<file path="config.mk">
export PLATFORM = ihp-sg13g2
export DESIGN_NAME = muntjac_fetch_queue
export DESIGN_NICKNAME = d
export VERILOG_FILES = /design/src/rtl/muntjac_fetch_queue.sv
export SDC_FILE = /design/constraint.sdc
export NUM_CORES = 1
export LEC_CHECK = 0
export ABC_AREA = 1
export CAP_MARGIN = 10
export CORE_UTILIZATION = 35
export CTS_BUF_LIST = sg13g2_buf_8
export DETAILED_ROUTE_END_ITERATION = 16
export DONT_BUFFER_PORTS = 1
export PLACE_DENSITY = 0.61
export SETUP_SLACK_MARGIN = 0.15
export SKIP_LAST_GASP = 1
export SLEW_MARGIN = 5
export SYNTH_ARGS = -nofsm -noshare
export SYNTH_HDL_FRONTEND = slang
export SYNTH_SLANG_ARGS = --single-unit
</file>
<file path="constraint.sdc">
create_clock -name clk_i -period 2.1 [get_ports clk_i]
set_input_delay 0.21 -clock clk_i [delete_from_list [all_inputs] [get_ports clk_i]]
set_output_delay 0.21 -clock clk_i [all_outputs]
set_load 0.005 [all_outputs]
</file>
<file path="src/rtl/muntjac_fetch_queue.sv">
// Fetch-to-backend instruction FIFO of DEPTH entries, flushed on a backend redirect.
// Optional zero-latency pass-through when empty: define MUNTJAC_FETCH_QUEUE_BYPASS_EN.
module muntjac_fetch_queue #(
    parameter int unsigned DEPTH  = 4,
    parameter int unsigned DATA_W = 128,
    localparam int unsigned CNT_W = $clog2(DEPTH + 1)
) (
    input  logic              clk_i,
    input  logic              rst_ni,
    input  logic              flush_i,
    input  logic              in_valid_i,
    output logic              in_ready_o,
    input  logic [DATA_W-1:0] in_instr_i,
    output logic              out_valid_o,
    input  logic              out_ready_i,
    output logic [DATA_W-1:0] out_instr_o,
    output logic [CNT_W-1:0]  count_o
);
    localparam int unsigned IDX_W = $clog2(DEPTH);
    localparam int unsigned PTR_W = IDX_W + 1;
    localparam logic [CNT_W-1:0] FULL_CNT = CNT_W'(DEPTH);

    logic [DATA_W-1:0] mem_q [DEPTH];
    logic [PTR_W-1:0]  wr_ptr_q, wr_ptr_d;
    logic [PTR_W-1:0]  rd_ptr_q, rd_ptr_d;
    logic [CNT_W-1:0]  count_q, count_d;

    logic [IDX_W-1:0]  wr_idx, rd_idx;
    logic              empty, ptr_empty, ptr_full;
    logic              push, pop, bypass, store, pop_mem;

    assign wr_idx    = wr_ptr_q[IDX_W-1:0];
    assign rd_idx    = rd_ptr_q[IDX_W-1:0];
    assign empty     = (count_q == '0);
    assign ptr_empty = (wr_ptr_q == rd_ptr_q);
    assign ptr_full  = (wr_idx == rd_idx) && (wr_ptr_q[PTR_W-1] != rd_ptr_q[PTR_W-1]);

    // Readiness looks only at registered occupancy, so a full queue stays
    // not-ready even in a cycle where the backend pops.
    assign in_ready_o = (count_q < FULL_CNT);
    assign count_o    = count_q;

`ifdef MUNTJAC_FETCH_QUEUE_BYPASS_EN
    assign out_valid_o = (!empty || in_valid_i) && !flush_i;
    assign out_instr_o = empty ? in_instr_i : mem_q[rd_idx];
    assign bypass      = empty && in_valid_i && !flush_i && out_ready_i;
`else
    assign out_valid_o = !empty && !flush_i;
    assign out_instr_o = mem_q[rd_idx];
    assign bypass      = 1'b0;
`endif

    assign push    = in_valid_i && in_ready_o && !flush_i;
    assign pop     = out_valid_o && out_ready_i;
    // A bypassed instruction is consumed straight from the input, never stored.
    assign store   = push && !bypass;
    assign pop_mem = pop && !bypass;

    always_comb begin
        wr_ptr_d = wr_ptr_q;
        rd_ptr_d = rd_ptr_q;
        count_d  = count_q;
        if (flush_i) begin
            wr_ptr_d = '0;
            rd_ptr_d = '0;
            count_d  = '0;
        end else begin
            if (store)   wr_ptr_d = wr_ptr_q + PTR_W'(1);
            if (pop_mem) rd_ptr_d = rd_ptr_q + PTR_W'(1);
            if (store && !pop_mem)      count_d = count_q + CNT_W'(1);
            else if (!store && pop_mem) count_d = count_q - CNT_W'(1);
        end
    end

    always_ff @(posedge clk_i or negedge rst_ni) begin
        if (!rst_ni) begin
            wr_ptr_q <= '0;
            rd_ptr_q <= '0;
            count_q  <= '0;
        end else begin
            wr_ptr_q <= wr_ptr_d;
            rd_ptr_q <= rd_ptr_d;
            count_q  <= count_d;
        end
    end

    always_ff @(posedge clk_i) begin
        if (store) mem_q[wr_idx] <= in_instr_i;
    end

    a_no_push_full: assert property (@(posedge clk_i) disable iff (!rst_ni)
        !(push && count_q == FULL_CNT));
    a_count_max: assert property (@(posedge clk_i) disable iff (!rst_ni)
        count_q <= FULL_CNT);
    a_ptr_agree: assert property (@(posedge clk_i) disable iff (!rst_ni)
        (empty == ptr_empty) && ((count_q == FULL_CNT) == ptr_full));
    a_head_stable: assert property (@(posedge clk_i) disable iff (!rst_ni)
        (out_valid_o && !out_ready_i && !flush_i) |=> $stable(out_instr_o));

endmodule

</file>
**After elaboration in Yosys (flattened, before gate mapping)**

Memory sizes are Yosys's and may differ from the RTL's.
Index checks and enable logic that the tools add are counted.

- Output and inout port bits: 133
- Register bits: 9
- Logic and storage cells: 32
- RAM bits: 512
- Memories: 1

Memory list:

| name | words | bits a word | rd ports | clocked after memory_dff | write ports | RTL line | source |
|---|---|---|---|---|---|---|---|
| mem_q | 4 | 128 | 1 | 0 | 1 | 23 | `logic [DATA_W-1:0] mem_q [DEPTH];` |

- Reductions and logical operators: 14
- Mux-type cells: 9
- $add $sub $neg: 4
- $lt $le $gt $ge: 1

Operator list:

| cell | count |
|---|---|
| 2-to-1 mux 3 bit | 7 |
| adder 3 x 1 -> 3 bit, second input constant | 3 |
| logical AND 1 bit | 6 |
| logical NOT 1 bit | 4 |
| nonzero test 2 bit | 2 |
| logical NOT 3 bit | 1 |
| less-than comparator 3 bit, second input constant | 1 |
| nonzero test 3 bit | 1 |
| subtractor 3 x 1 -> 3 bit, second input constant | 1 |
| 2-to-1 mux 1 bit | 2 |

**Logic depth before layout (Yosys ltp)**

Gate-level depths: netlist of the first run.

- Depth after elaboration: 8
- Depth in mapped cells: 11
- Mapped depth without buffers: 8

**Worst setup path before layout of the first run**

OpenSTA, ideal clock, no wires.

- Path kind: register to register
- Start: register count_q[2], in the netlist count_o[2]
- End: memory mem_q[2][0]
- Required time: 1.974 ns
- Stages on the path, launching flop included: 11
- Library setup time: 0.126 ns
- Path slack: 1.032 ns
- Path buffers: 5
- Arrival: 0.941 ns
- Path through: dfrbpq_1 buf_8 inv_8 nand2_2 nor2_2 buf_8 nand3_1 buf_8 buf_16 buf_16 o21ai_1

- Cells in the longest elaborated chain, start to end: 5

RTL lines:

| what | RTL line | source |
|---|---|---|
| start: declaration | 26 | `logic [CNT_W-1:0] count_q, count_d;` |
| start signal: assignment | 83 | `count_q <= count_d;` |
| less-than comparator 3 bit | 40 | `assign in_ready_o = (count_q < FULL_CNT);` |
| net in_ready_o | 12 | `output logic in_ready_o,` |
| logical AND 1 bit (2 in a row) | 53 | `assign push = in_valid_i && in_ready_o && !flush_i;` |
| 2-to-1 mux 1 bit | 88 | `if (store) mem_q[wr_idx] <= in_instr_i;` |
| 2-to-1 mux 1 bit (not written as such) | 88 |  |
| end: declaration | 23 |  |

The timed path passes the listed nets, and every way through them passes these cells.

**Final worst setup path of the first run**

- Start: register rd_ptr_q[1]
- End: output port out_instr_o[49]

- Cells in the longest elaborated chain, start to end: 1

RTL lines:

| what | RTL line | source |
|---|---|---|
| start: declaration | 25 | `logic [PTR_W-1:0] rd_ptr_q, rd_ptr_d;` |
| start signal: assignment | 82 | `rd_ptr_q <= rd_ptr_d;` |
| memory (4 x 128 bit) | n/a |  |
| end: declaration | 16 | `output logic [DATA_W-1:0] out_instr_o,` |

Every way passes these cells.

==> impl_metrics.json, run 1 <==
{
  "synth-compound-area-share": 0.1825,
  "whs_path_depth": 2,
  "root_buffer": "buf_8",
  "final_cell_mix": "575 x nand2_1, 519 x dfrbpq_1, 517 x o21ai_1",
  "peakVddDrop_mv": 22.43,
  "status": "complete, but fails checks",
  "fin_worst_skew_ns": 0.01070,
  "rsz0062_at_grt": "yes",
  "maxCapViolations": 0,
  "max_freq_mhz": 576.4,
  "synthCells": 2567,
  "critPathMaxStageDelay_ns": 0.24,
  "clk_pin_slew_worst_paths_ns": 0.03,
  "via_per_inst": 5.403,
  "utilization": 0.3992,
  "drv_slew": 0,
  "grt.busiest_layer": "Metal2",
  "cp.arrival_ns": 1.53,
  "synth_mux_area_frac": 0.0003909,
  "finalNetCount": 3572,
  "synth.distinct_cells": 23,
  "required_ns": 1.89,
  "path_class": "reg -> out",
  "area_growth_pct": 12.37,
  "min_path_type": "in -> reg",
  "worstSkewPairLatency_ns": 0.38,
  "hold_viol_final": 0,
  "ioPinCount": 266,
  "cts-htree-levels": 4,
  "grt_pass1_vias": 19300,
  "crit_chain": "inv_2, buf_4, buf_2, buf_1, a21oi_1, a22oi_1, buf_2",
  "wl_um": 87810,
  "synth_xor_area_frac": 0,
  "core_area_um2": 130700,
  "seq_area_frac_synth": 0.5478,
  "die_y_um": 399.2,
  "use_metal3": 0.1238,
  "worst_path_max_delay_cell": "dfrbpq_1",
  "rows": 95,
  "numPortBuffers": 0,
  "syn_area_per_cell_um2": 18.08,
  "synth_simple_gate_area_frac": 0.1403,
  "min_period_ns": 1.735,
  "syn-cell-area_um2": 46420,
  "worstMarginPinSlew_ns": 0.3727,
  "initial_core_util": 0.3553,
  "end_kind": "output port",
  "cts_setup_buffers": 0,
  "grt_pass1_wl_um": 132000,
  "diodes": 0,
  "drtIter0Drc": 799,
  "metal2_usage": 0.1601,
  "crit_fanout": 8,
  "grtUsageTotal": 0.07035,
  "drc": 0,
  "die_w_um": 399.2,
  "nWellTaps": 0,
  "crit_path_start_kind": "flip-flop",
  "ys_warn_count": 1,
  "ys_seq_elements": 519,
  "slew_headroom": 0.8514,
  "grt_use_metal4": 0.0001574,
  "total_leakage_power_nw": 5171,
  "powerDensity_nw_per_um2": 629.1,
  "drive_gt1_frac": 0.1092,
  "first_pass_iters": 4,
  "cts_tree": "done",
  "num-fill-cells": 8059,
  "violations": "fanout limit",
  "layout_commonest_cell": "nand2_1",
  "wire_per_inst_um": 25.43,
  "grt_overflow": 0,
  "setup_tns_ns": 0,
  "num_vias": 18660,
  "synth_comb_area_leader": "compound AO/OA/AOI/OAI gates",
  "grt_max_degree": 17,
  "worst-r2r-cell-count": 8,
  "cts.path.max_buffers": 3,
  "min_period_over_period": 0.8262,
  "setup_viol": 0,
  "die_area_um2": 159300,
  "gp_congestion": 0.5096,
  "cpMostUsedCell": "buf_2",
  "cts_buffers": 82,
  "clkSinkCount": 519,
  "antenna_found_initial": 0,
  "dp_hpwl_um": 67640,
  "drt.antenna.violating_nets": 0,
  "drv_fanout": 1
}
critical path: cells and delay by family, from the launching register on:
| family | cells | cell delay, ns |
|---|---|---|
| buffers and inverters | 5 | 0.74 |
| DFF | 1 | 0.24 |
| AOI/OAI and AO/OA | 2 | 0.17 |
registers in the layout, indices dropped and copies added, names as in the netlist:
name,cells
mem_q,512
wr_ptr_q,2
count_o,3
rd_ptr_q,2
synth_stat cells (all sizes together):
| library cell | number | area share |
|---|---|---|
| nand2 | 776 | 0.14 |
| dfrbpq | 519 | 0.55 |
| o21ai | 517 | 0.10 |
| a21oi | 263 | 0.052 |
| buf | 206 | 0.11 |
| inv | 140 | 0.017 |
| a22oi | 128 | 0.030 |
| nand3 | 8 | 0.0016 |
| nor2 | 4 | 0.00086 |
| nor3 | 2 | 0.00039 |
| mux2 | 1 | 0.00039 |
| nand2b | 1 | 0.00020 |
| nand3b | 1 | 0.00027 |
| tiehi | 1 | 0.00016 |
layout make-up:
cell class / count / area [µm²] / area share
Multi-Input combinational cell: 1701 / 15010 / 0.2877
Inverter: 140 / 780.2 / 0.01496
Timing Repair Buffer: 483 / 4939 / 0.09468
Tie cell: 512 / 3716 / 0.07124
Clock buffer: 97 / 2288 / 0.04386
Sequential cell: 519 / 25430 / 0.4874
Clock inverter: 1 / 5.443 / 0.0001044
stage by stage:
stage | instances | hold slack (ns) | instance area [µm²] | setup WS, ns | total power [mW]
after floorplan | 3078 | 0.2662 | 50130 | 1.032 | 25.10
after global placement | 3229 | 0.2766 | 47770 | 0.5692 | 26.74
after detailed placement | 3229 | 0.2775 | 47770 | 0.5369 | 26.93
after CTS | 3453 | 0.001034 | 52140 | 0.1560 | 33.10
after global routing | 3453 | 0.002582 | 52160 | 0.1111 | 34.58
final | 3453 | 0.05752 | 52160 | 0.3650 | 32.81
layer usage:
layer	share of wire	wire length [µm]
Metal4	0.0092	805
Metal3	0.48	41790
Metal5	0	0
Metal2	0.51	45210
final timing paths:
kind / from / endpoint / slack, ns
worst max-delay path: rd_ptr_q[1] / out_instr_o[49] / 0.36
worst min-delay path: in_instr_i[5] / mem_q[1][5] / 0.06
worst max register to register: count_o[2] / mem_q[2][9] / 0.53
worst min register to register: mem_q[2][98] / mem_q[2][98] / 0.29
max in group asynchronous: rst_ni / count_o[0] / 1.53
min in group asynchronous: rst_ni / count_o[1] / 0.54
logic make-up after synthesis:
logic type             after synthesis
buffers and inverters              346
other                                1
AND/OR/NAND/NOR                    792
AO/OA/AOI/OAI                      908
multiplexers                         1
flip-flops                         519
where the power goes:
group / total, mW / internal (mW) / switching (mW)
combinational: 6.35 / 2.54 / 3.81
clock: 6.00 / 3.39 / 2.60
sequential: 20.5 / 18.9 / 1.56
what timing repair did:
action                                 4_1_cts  5_1_grt
pin swaps                                    0        0
hold buffers                               126        0
setup endpoints to repair                   65       44
endpoints found under the hold margin      492        0
gates resized for setup                      5       12
(Power assumes the default switching activity.)
==> inputs of run 2 (changes only) <==
Settings changed: ABC_AREA 1 to 0, PLACE_DENSITY 0.61 to 0.63.
Clock period 2.1 ns to 1.5 ns, I/O delays scaled along.
==> run 2 against run 1 <==
Non-clock buffer count fell by 177. Wire length fell by 13%. Register-to-register slack got worse by 0.31 ns. The flow still finishes with violations (fanout limit). Sequential cell count did not move. Core utilization rose by 2.8 points. Largest cell class unchanged. Clock power rose by 39%. Final cell count fell by 39%.
==> impl_metrics.json, run 2 <==
{
  "status": "complete, but fails checks",
  "violations": "fanout limit",
  "drv_slew": 0,
  "via_per_inst": 5.763,
  "numPortBuffers": 0,
  "hold_viol_final": 0,
  "wl_um": 76080,
  "crit_chain": "buf_8, buf_4, mux4_1",
  "finalWorstSetupSlack_ns": 0.1607,
  "antenna_found_initial": 2,
  "first_pass_iters": 4,
  "grt_pass1_vias": 14240,
  "drv_fanout": 1,
  "clkSinkCount": 519,
  "die_area_um2": 146700,
  "crit_fanout": 8,
  "cts.path.max_buffers": 3,
  "worst_path_max_delay_cell": "mux4_1",
  "fin_worst_skew_ns": 0.008471,
  "die_y_um": 383.1,
  "synth_top_area_cell": "dfrbpq_1",
  "worst-r2r-cell-count": 6,
  "largest_register_ffs": 512,
  "wire_per_inst_um": 35.83,
  "whs_path_depth": 3,
  "area_growth_pct": 20.52,
  "worstSkewPairLatency_ns": 0.37,
  "max_freq_mhz": 746.7,
  "synth_top_area_share": 0.5996,
  "path_class": "reg -> out",
  "synth_common_cells": "519 x dfrbpq_1, 513 x mux2_1, 128 x mux4_1",
  "root_buffer": "buf_8",
  "crit_path_start_kind": "flip-flop",
  "min_path_type": "in -> reg",
  "rows": 91,
  "drt.antenna.violating_nets": 0,
  "diodes": 0,
  "core_area_um2": 119500,
  "min_period_ns": 1.339,
  "ioPinCount": 266,
  "dp_hpwl_um": 57410,
  "worstMarginPinSlew_ns": 0.3008,
  "layout_commonest_cell": "dfrbpq_1",
  "rsz0062_at_grt": "yes",
  "peakVddDrop_mv": 13.33,
  "drc": 0,
  "setup_viol": 0,
  "ys_warn_count": 1,
  "cp.arrival_ns": 1.19,
  "synth.distinct_cells": 29,
  "total_leakage_power_nw": 4689,
  "grtUsageTotal": 0.06705,
  "min_period_over_period": 0.8929,
  "seq_area_frac_synth": 0.5996,
  "cts_buffers": 83,
  "yosysMostFrequentCell": "dfrbpq_1",
  "finalNetCount": 2241,
  "synthTopCellsByArea": "dfrbpq_1 60%, mux2_1 22%, mux4_1 12%",
  "syn-cell-area_um2": 42400,
  "clk_pin_slew_worst_paths_ns": 0.03,
  "final_cell_mix": "516 x dfrbpq_1, 513 x mux2_1, 512 x tiehi",
  "cts_tree": "done",
  "powerDensity_nw_per_um2": 759.1,
  "syn_area_per_cell_um2": 32.49,
  "drtIter0Drc": 449,
  "dp_slack_ns": -0.02467,
  "grt_overflow": 0,
  "synthCells": 1305,
  "nWellTaps": 0,
  "num_vias": 12230,
  "multi_input_area_um2": 14610,
  "synth_ff_type": "dfrbpq_1",
  "cts-htree-levels": 4,
  "maxCapViolations": 0,
  "required_ns": 1.35,
  "slew_headroom": 0.8800,
  "register_area_um2": 25430,
  "num-fill-cells": 6646,
  "drive_gt1_frac": 0.1065,
  "critPathMaxStageDelay_ns": 0.31,
  "end_kind": "output port",
  "gp_congestion": 0.5278,
  "utilization": 0.4275,
  "top_register": "mem_q",
  "die_w_um": 383.1,
  "initial_core_util": 0.3547,
  "grt_pass1_wl_um": 113400,
  "grt_max_degree": 17,
  "ys_seq_elements": 519
}
## run 2: cell count changes in the layout (fill, tap and decap cells not counted), moves of 13 or more
cell / before / now
nand2_1: 575 / 3
mux2_1: 1 / 513
o21ai_1: 517 / 5
a21oi_1: 262 / 3
buf_1: 286 / 56
nand2_2: 201 / 0
inv_1: 137 / 3
mux4_1: 0 / 128
a22oi_1: 128 / 2
buf_8: 100 / 130
buf_16: 1 / 21
buf_2: 52 / 39
## run 2: logic make-up (layout without fill, tap and decap cells)
group | Yosys count | count (layout) | synth area share
simple gates | 26 | 26 | 0.005734
xor+xnor | 4 | 4 | 0.001369
flops | 519 | 519 | 0.5996
compound gates | 12 | 12 | 0.002822
buf+inv | 102 | 409 | 0.05571
mux | 641 | 641 | 0.3345
other cells | 1 | 512 | 0.0001712
## run 2: where the power goes
part / internal [mW] / switching, mW / total (mW)
clock: 4.76 / 3.57 / 8.34
sequential: 24.0 / 1.34 / 25.3
combinational: 3.39 / 1.76 / 5.14
total: 32.1 / 6.67 / 38.8
## run 2: critical path: cells and delay by family, from the launching register on
family                 cells  cell delay [ns]
multiplexers               1             0.31
buffers and inverters      2             0.30
flip-flops                 1             0.22
## run 2: through the flow
stage               hold WS (ns)  instances  cell area [µm²]  TNS, ns  power [mW]
floorplan                 0.2470       1816            46110        0       28.86
global placement          0.2359       1876            45510  -0.3474       29.96
detailed placement        0.2382       1876            45510  -0.2173       30.17
CTS                     0.007806       2111            50590        0       38.99
global route             0.01074       2123            51100        0       40.25
finish                   0.05123       2123            51100        0       38.79
## run 2: path summary, 6_finish.rpt
path | endpoint | start | slack (ns)
min | count_o[0] | out_ready_i | 0.05
max | out_instr_o[21] | rd_ptr_q[0] | 0.16
max in group asynchronous | count_o[2] | rst_ni | 1.02
max reg2reg | mem_q[2][111] | count_o[2] | 0.22
min reg2reg | mem_q[2][71] | mem_q[2][71] | 0.32
min in group asynchronous | wr_ptr_q[0] | rst_ni | 0.46
## run 2: area by class of cell
| cell class | count | area share |
|---|---|---|
| Multi-Input combinational cell | 683 | 0.2858 |
| Sequential cell | 519 | 0.4977 |
| Timing Repair Buffer | 306 | 0.09800 |
| Clock inverter | 3 | 0.0006036 |
| Clock buffer | 97 | 0.04477 |
| Inverter | 3 | 0.0004261 |
| Tie cell | 512 | 0.07272 |
## run 2: per-layer routing
layer / share of wire / GRT usage / vias up / wire [µm]
Metal1: - / - / 6558 / -
Metal2: 0.50 / 0.1483 / 5613 / 38180
Metal3: 0.49 / 0.1212 / 59 / 37450
Metal4: 0.0056 / 0.0005991 / 4 / 423
Metal5: 0.00028 / 0 / - / 21
## run 2: repair_timing
action | 4_1_cts | 5_1_grt
resized for setup | 88 | 26
endpoints found under the setup margin | 255 | 190
pin swaps | 1 | 1
hold buffers | 131 | 0
hold endpoints to repair | 526 | 0
setup buffers | 4 | 12
==> inputs of run 3 (changes only) <==
Settings changed: REMOVE_ABC_BUFFERS set to 1.
==> run 3 against run 2 <==
The flow still finishes with violations (fanout limit). Critical path depth grew 1. Die area is the same. Via count up 0.21%. Sequential share of layout area is 0.22 points lower. Wire length down 0.88%. Critical path type unchanged.
==> impl_metrics.json, run 3 (synthesis results as in run 2) <==
{
  "p_int_mw": 32.19,
  "fin_worst_skew_ns": 0.02037,
  "maxCapViolations": 0,
  "drive_gt1_frac": 0.1089,
  "min_period_ns": 1.355,
  "grt_pass1_wl_um": 112700,
  "drv_fanout": 1,
  "die_y_um": 383.1,
  "placed_area_um2": 45440,
  "min_period_over_period": 0.9034,
  "gp_congestion": 0.5173,
  "largest_register_ffs": 512,
  "die_area_um2": 146700,
  "grt_pass1_vias": 14260,
  "clkPwrFrac": 0.215,
  "crit_family": "buffers and inverters",
  "cts_buffers": 83,
  "final_cell_mix": "517 x dfrbpq_1, 513 x mux2_1, 512 x tiehi",
  "grt_overflow": 0,
  "cp.arrival_ns": 1.21,
  "setup_viol": 0,
  "switching_share": 0.1714,
  "num_vias": 12260,
  "cts.path.max_buffers": 3,
  "grt_max_degree": 17,
  "total_leakage_power_nw": 4671,
  "core_area_um2": 119500,
  "min_path_type": "in -> reg",
  "seq_power_share": 0.651,
  "num-fill-cells": 6661,
  "first_pass_iters": 4,
  "rrSetupSlack_ns": 0.23,
  "p_switching_mw": 6.661,
  "max_freq_mhz": 738.0,
  "crit_fanout": 7,
  "top_register": "mem_q",
  "numPortBuffers": 0,
  "rows": 91,
  "peakVddDrop_mv": 10.21,
  "rsz0062_at_grt": "yes",
  "worstMarginPinSlew_ns": 0.2918,
  "worstSkewPairLatency_ns": 0.39,
  "via_per_inst": 5.756,
  "nWellTaps": 0,
  "postLayoutCellArea_um2": 51320,
  "crit_buf_inv": 3,
  "fin_hold_ws_ns": 0.08750,
  "cts_tree": "done",
  "layout_commonest_cell": "dfrbpq_1",
  "drc": 0,
  "critPathMaxStageDelay_ns": 0.28,
  "root_buffer": "buf_8",
  "drv_slew": 0,
  "hold_viol_final": 0,
  "worst_path_max_delay_cell": "mux4_1",
  "initial_core_util": 0.3547,
  "comb_power_share": 0.134,
  "slew_headroom": 0.8836,
  "die_w_um": 383.1,
  "end_kind": "output port",
  "diodes": 0,
  "violations": "fanout limit",
  "ioPinCount": 266,
  "crit_path_start_kind": "flip-flop",
  "required_ns": 1.35,
  "clkSinkCount": 519,
  "antenna_found_initial": 0,
  "utilization": 0.4293,
  "wl_um": 75410,
  "powerDensity_nw_per_um2": 757.2,
  "area_growth_pct": 21.04,
  "wire_per_inst_um": 35.40,
  "dp_hpwl_um": 56300,
  "status": "complete, but fails checks",
  "crit_chain": "buf_8, buf_16, buf_1, mux4_1",
  "cts-htree-levels": 4,
  "clk_pin_slew_worst_paths_ns": 0.03,
  "drt.antenna.violating_nets": 0,
  "path_class": "reg -> out",
  "grtUsageTotal": 0.06673,
  "finalNetCount": 2248,
  "drtIter0Drc": 449
}
[run 3: timing repair]
action / 4_1_cts / 5_1_grt
gates resized for setup: 107 / 26
hold buffers: 134 / 0
endpoints found under the hold margin: 526 / 0
endpoints found under the setup margin: 142 / 163
setup buffers: 13 / 8
[run 3: final timing paths]
path,from,to,cells past startpoint
worst max-delay path,rd_ptr_q[0],out_instr_o[63],4
worst min-delay path,in_valid_i,count_o[0],4
worst max register to register,count_o[2],mem_q[0][11],6
worst min register to register,mem_q[3][49],mem_q[3][49],1
max in group asynchronous,rst_ni,count_o[0],1
min in group asynchronous,rst_ni,wr_ptr_q[0],1
[run 3: worst register-to-register path: stages, from the launching register on]
cell and delay (ns):
dfrbpq_1 0.20, nor4_2 0.18, nor2b_2 0.18, buf_1 0.10
buf_4 0.13, buf_1 0.17, mux2_1 0.19
[run 3: metal layers]
metal,global-route usage,vias to the layer above,wire [µm]
Metal1,-,6590,-
Metal2,0.1545,5638,40010
Metal3,0.1155,30,35270
Metal4,0.00005705,2,126
Metal5,0,-,6
[run 3: stage by stage]
step	power (mW)	setup WS [ns]	std cells	TNS, ns
after floorplan	29.48	-4.767	1717	-1555.57
after global placement	29.92	0.1495	1875	0
after detailed placement	30.14	0.1456	1875	0
after CTS	39.13	0.03618	2122	0
after global routing	40.36	0.005455	2130	0
final	38.86	0.1449	2130	0
[run 3: area by class of cell]
| cell class | instances | area [µm²] | share of cell area |
|---|---|---|---|
| tie | 512 | 3716 | 0.07240 |
| inverter | 3 | 21.77 | 0.0004242 |
| timing repair buffer | 313 | 5218 | 0.1017 |
| multi-input combinational | 683 | 14620 | 0.2848 |
| sequential | 519 | 25430 | 0.4955 |
| clock inverter | 3 | 30.84 | 0.0006010 |
| clock buffer | 97 | 2288 | 0.04458 |
[run 3: power by group through the flow]
stage	clock, mW	combinational (mW)	sequential (mW)
after global routing	9.10	5.67	25.6
after CTS	8.56	5.25	25.3
final	8.37	5.19	25.3
after floorplan	0	4.42	25.1
after global placement	0	4.56	25.4
after detailed placement	0	4.63	25.5
